<file path="src/rtl/cache_pkg.sv">
// Shared constants and FSM state type for the cache line to burst-memory adaptor.
package cache_pkg;

  localparam int LINE_W   = 256;
  localparam int BURST_W  = 64;
  localparam int BEATS    = LINE_W / BURST_W;
  localparam int OFFSET_W = $clog2(LINE_W / 8);
  localparam int CNT_W    = $clog2(BEATS);

  typedef enum logic [1:0] {IDLE, READ, WRITE, DONE} adaptor_state_t;

endpackage

</file>
<file path="src/rtl/cacheline_adaptor.sv">
// Turns one line-wide pmem read/write into a fixed 4-beat burst on the bmem port.
// Build macro CACHELINE_ADAPTOR_ERR_EN adds a sticky proto_err output.
module cacheline_adaptor
  import cache_pkg::*;
#(
  parameter int ADDR_W = 32
) (
  input  logic               clk,
  input  logic               rst,
  input  logic               pmem_read,
  input  logic               pmem_write,
  input  logic [ADDR_W-1:0]  pmem_address,
  input  logic [LINE_W-1:0]  pmem_wdata,
  output logic [LINE_W-1:0]  pmem_rdata,
  output logic               pmem_resp,
  output logic [ADDR_W-1:0]  bmem_address,
  output logic               bmem_read,
  output logic               bmem_write,
  output logic [BURST_W-1:0] bmem_wdata,
  input  logic [BURST_W-1:0] bmem_rdata,
  input  logic               bmem_resp
`ifdef CACHELINE_ADAPTOR_ERR_EN
  ,
  output logic               proto_err
`endif
);

  adaptor_state_t    state_q;
  logic [CNT_W-1:0]  cnt_q;
  logic [CNT_W-1:0]  cnt_d;
  logic [LINE_W-1:0] wbuf_q;
  logic [LINE_W-1:0] line_q;
  logic [LINE_W-1:0] line_d;
  logic              last_beat;
  logic              unused_addr_bits;

  assign cnt_d            = cnt_q + CNT_W'(1);
  assign last_beat        = (cnt_q == CNT_W'(BEATS - 1));
  assign unused_addr_bits = ^pmem_address[OFFSET_W-1:0];

  // Line with the current read beat merged in; beat 0 lands in the LSBs.
  always_comb begin
    line_d = line_q;
    line_d[int'(cnt_q) * BURST_W +: BURST_W] = bmem_rdata;
  end

  always_ff @(posedge clk) begin
    if (rst) begin
      state_q      <= IDLE;
      cnt_q        <= '0;
      pmem_resp    <= 1'b0;
      bmem_read    <= 1'b0;
      bmem_write   <= 1'b0;
      bmem_address <= '0;
      bmem_wdata   <= '0;
      pmem_rdata   <= '0;
      wbuf_q       <= '0;
      line_q       <= '0;
    end else begin
      pmem_resp <= 1'b0;
      case (state_q)
        IDLE: begin
          if (pmem_write || pmem_read) begin
            bmem_address <= {pmem_address[ADDR_W-1:OFFSET_W], {OFFSET_W{1'b0}}};
            wbuf_q       <= pmem_wdata;
            cnt_q        <= '0;
            // Write wins when both requests are raised together.
            if (pmem_write) begin
              state_q    <= WRITE;
              bmem_write <= 1'b1;
              bmem_wdata <= pmem_wdata[BURST_W-1:0];
            end else begin
              state_q   <= READ;
              bmem_read <= 1'b1;
            end
          end
        end
        READ: begin
          if (bmem_resp) begin
            line_q <= line_d;
            cnt_q  <= cnt_d;
            if (last_beat) begin
              pmem_rdata <= line_d;
              bmem_read  <= 1'b0;
              pmem_resp  <= 1'b1;
              state_q    <= DONE;
            end
          end
        end
        WRITE: begin
          if (bmem_resp) begin
            cnt_q <= cnt_d;
            if (last_beat) begin
              bmem_write <= 1'b0;
              pmem_resp  <= 1'b1;
              state_q    <= DONE;
            end else begin
              bmem_wdata <= wbuf_q[int'(cnt_d) * BURST_W +: BURST_W];
            end
          end
        end
        DONE:    state_q <= IDLE;
        default: state_q <= IDLE;
      endcase
    end
  end

`ifdef CACHELINE_ADAPTOR_ERR_EN
  always_ff @(posedge clk) begin
    if (rst) begin
      proto_err <= 1'b0;
    end else if ((state_q == IDLE  && ((pmem_read && pmem_write) || bmem_resp)) ||
                 (state_q == READ  && !pmem_read) ||
                 (state_q == WRITE && !pmem_write)) begin
      proto_err <= 1'b1;
    end
  end
`endif

endmodule

</file>
<file path="config.mk">
export PLATFORM = ihp-sg13g2
export DESIGN_NAME = cacheline_adaptor
export DESIGN_NICKNAME = d
export VERILOG_FILES = /design/src/rtl/cache_pkg.sv /design/src/rtl/cacheline_adaptor.sv
export SDC_FILE = /design/constraint.sdc
export NUM_CORES = 2
export LEC_CHECK = 0
export CORE_MARGIN = 20
export CORE_UTILIZATION = 45
export CTS_CLUSTER_SIZE = 4
export DETAILED_ROUTE_END_ITERATION = 10
export DONT_BUFFER_PORTS = 1
export GPL_TIMING_DRIVEN = 0
export HOLD_SLACK_MARGIN = 0.1
export PLACE_DENSITY_LB_ADDON = 0.2
export SETUP_SLACK_MARGIN = 0.02
export SLEW_MARGIN = 30
export SYNTH_ARGS = -nofsm -noshare
export SYNTH_HDL_FRONTEND = slang
export SYNTH_SLANG_ARGS = --single-unit
</file>
<file path="constraint.sdc">
create_clock -name clk -period 1.32 [get_ports clk]
set_clock_uncertainty 0.1 [all_clocks]
set_input_delay 0.264 -clock clk [delete_from_list [all_inputs] [get_ports clk]]
set_output_delay 0.264 -clock clk [all_outputs]
set_load 0.03 [all_outputs]
</file>
==> results_dict.tcl <==
set metrics [dict create \
    wl_metal4_mm 13.3 \
    drt-metal2-wl_mm 119 \
    finalNonFillerCells 5847 \
    cts-root-buf "buf_16" \
    slowest_delay_ps 180 \
    timing.rr.start "state_q[1]$_SDFFE_PP0P_" \
    place_congestion 0.608 \
    rows 103 \
    drc 0 \
    fin_crit_ps 1430 \
    cp-start-kind "flip-flop" \
    switching_share_pct 18.5 \
    yosysSeqAreaShare_pct 56.5 \
    drtIter0Drc 2650 \
    clk_path_buf_depth 4 \
    finalNetCount 6196 \
    max_freq_ghz 0.701 \
    rsz0062_at_grt "yes" \
    r2r-end "wbuf_q[108]$_SDFFE_PP0P_" \
    detail-route-antenna-nets 0 \
    critPathArrivalTime_ps 1610 \
    hold_violations 0 \
    cap_violations 0 \
    setup_violations 439 \
    synth_cells 3955 \
    drtPass1Iterations 5 \
    clk_pin_slew_ps 20 \
    synth-warning-count 1 \
    end_kind "flip-flop" \
    post-route-cell-area_sq_um 111000 \
    track_usage_pct 14.2 \
    slew_headroom_pct 82.1 \
    wl_per_cell_um 38.4 \
    yosysTopAreaCell "dfrbpq_1" \
    grt_max_degree 17 \
    crit_type "reg -> reg" \
    clk-insertion-delay-late_ps 410 \
    die_y_um 433 \
    power_density_nw_per_um2 739 \
    tightest_slew_ps 450 \
    fanout_violations 1 \
    synth_area_leaders "dfrbpq_1, nand2_1, a21oi_1, buf_8, buf_16" \
    tapCellCount 0 \
    vias 35300 \
    fp.coreArea_sq_um 153000 \
    whs_path_depth 2 \
    crit_top_cell "buf_16" \
    placed_cell_area_sq_um 77600 \
    clock_sinks 802 \
    critPathMaxFanout 8 \
    die_x_um 433 \
    grt_pass1_vias 34300 \
    gr-total-overflow 0 \
    final_util_pct 72.8 \
    seqPwrFrac_pct 42.7 \
    grt_first_pass_wirelength_mm 299 \
    antenna_found_initial 3 \
    cts_made_buffers 250 \
    r2r_slack_ps -110 \
    synth_top_area_share_pct 56.5 \
    syn_area_sq_um 69600 \
    hold_path_class "reg -> reg" \
    drive_gt1_share_pct 34.2 \
    pwr-share-clk_pct 47.5 \
    vias_per_cell 6.04 \
    dp_hpwl_mm 158 \
    cell_internal_pwr_mw 67.0 \
    syn_to_final_growth_pct 59.9 \
    ys_types 30 \
    routed-wl-metal3_mm 92.2 \
    slew_viol_final 0 \
    cp_cell_sequence "buf_8, nor2_2, nor2b_2, buf_8, buf_16, buf_16, buf_1, buf_8, buf_16, buf_16, nand2_1, a21oi_1" \
    port_buffers 0 \
    h-tree-depth 5 \
    holdPathEnd "pmem_rdata[66]$_SDFFE_PP0P_" \
    status "finished with violations" \
    required_ps 1500 \
    fin_ws_ps -107 \
    routed_wl_mm 224 \
    die_area_sq_um 188000 \
    p_comb_share_pct 9.8 \
    reg2regPathDepth 12 \
    min_from "line_q[66]$_SDFFE_PP0P_" \
    leakagePower_nw 3950 \
    cts_tree "done" \
    start_util_pct 45.5 \
    crit_slowest_cell "dfrbpq_1" \
    vdd_drop_max_mv 20.5 \
    placed_cells 5067 \
    avgSynthCellArea_sq_um 17.6 \
    violations "fanout limit, setup timing" \
    p_switching_mw 15.2 \
    ys_ff_latch 802 \
    finalCritPeriodShare_pct 108 \
    antenna_cells 0 \
    ioPinCount 712 \
]
==> area by class of cell <==
class / count / area (sq um)
buffer: 321 / 7930
clock buffer: 259 / 11700
clock inverter: 1 / 7.26
fill: 5762 / 41600
inverter: 66 / 359
multi-input combinational: 2750 / 28200
sequential: 802 / 39300
tie: 807 / 5860
timing repair buffer: 841 / 17900
==> worst max-delay path: cells and delay by family (launching register included) <==
family                 cells  cell delay, ps
DFF                        1             180
AOI/OAI and AO/OA          1              80
buffers and inverters      8             680
and+or+nand+nor            3             260
==> power groups by stage <==
stage               Combinational, mW  Clock, mW  Sequential, mW
floorplan                        2.86          0            35.0
global placement                 3.73          0            35.2
detailed placement               4.20          0            35.2
CTS                              6.89       38.9            35.0
global route                     8.50       40.1            35.1
finish                           8.06       39.1            35.1
==> through the flow <==
stage               TNS, ps  worst slack (ps)  power [mW]  hold slack, ps
global route         -60810              -179        83.8             152
global placement     -30450              -255        38.9             179
floorplan                 0               126        37.9             173
CTS                  -42650              -141        80.8             145
detailed placement  -669970             -1360        39.4             179
finish               -15120              -107        82.2             188
==> Yosys cell counts, drive strengths merged <==
library cell,number
mux2,64
o21ai,68
and2,2
nand3,4
inv,66
nor3,5
nand2b,70
nor2b,3
dfrbpq,802
tielo,1
buf,335
a21oi,927
xor2,2
or3,2
nand2,1528
or2,3
tiehi,1
a221oi,65
nor2,5
nand3b,2
==> timing repair <==
item / CTS / global route
hold endpoints to repair: 610 / 0
gates resized for setup: 1322 / 748
setup buffers: 109 / 73
hold buffers: 353 / 0
pin swaps: 416 / 170
endpoints found under the setup margin: 802 / 782
==> cells in the final DEF, fill, tap and decap left out, drive strengths merged <==
master       instances
nand2             1528
buf               1068
a21oi              927
tiehi              802
dfrbpq             802
dlygate4sd3        353
nand2b              70
o21ai               68
inv                 67
a221oi              65
mux2                64
nor2                 5
tielo                5
nor3                 5
nand3                4
or2                  3
nor2b                3
nand3b               2
xor2                 2
or3                  2
and2                 2
==> kinds of logic (layout without fill, tap and decap cells) <==
family	Yosys count	in the layout	synth area share (%)
buf+inv	401	1488	9.43
compound gates	1060	1060	14.8
flops	802	802	56.5
simple gates	1624	1624	17.6
xor+xnor	2	2	0.0417
mux	64	64	1.67
other cells	2	807	0.0209
==> flip-flops by register name, summed over array words and instances (netlist names) <==
register	count
bmem_address	27
bmem_read	1
bmem_wdata	64
bmem_write	1
cnt_q	2
line_q	192
pmem_rdata	256
pmem_resp	1
state_q	2
wbuf_q	256
==> per-layer routing <==
layer   up-vias  part of all wire [%]  global-route usage, %
Metal1    16800                     -                      -
Metal2    16900                    53                   35.8
Metal3     1527                    41                   21.6
Metal4       29                   5.9                  0.911
Metal5        -                  0.16                      0
==> worst max-delay path by stage <==
| stage | start | endpoint | slack [ps] | cells after the start |
|---|---|---|---|---|
| detailed placement | state_q[0]$_SDFFE_PP0P_ | pmem_rdata[218]$_SDFFE_PP0P_ | -1360 | 12 |
| floorplan | bmem_resp | pmem_rdata[100]$_SDFFE_PP0P_ | 130 | 9 |
| global route | state_q[0]$_SDFFE_PP0P_ | pmem_rdata[61]$_SDFFE_PP0P_ | -180 | 10 |
| CTS | cnt_q[0]$_SDFFE_PP0P_ | bmem_wdata[52]$_SDFFE_PP0P_ | -140 | 11 |
| global placement | rst | bmem_address[28]$_SDFFE_PP0P_ | -260 | 5 |
| finish | state_q[1]$_SDFFE_PP0P_ | wbuf_q[108]$_SDFFE_PP0P_ | -110 | 12 |
No activity file was read; power rests on OpenSTA's default activity.
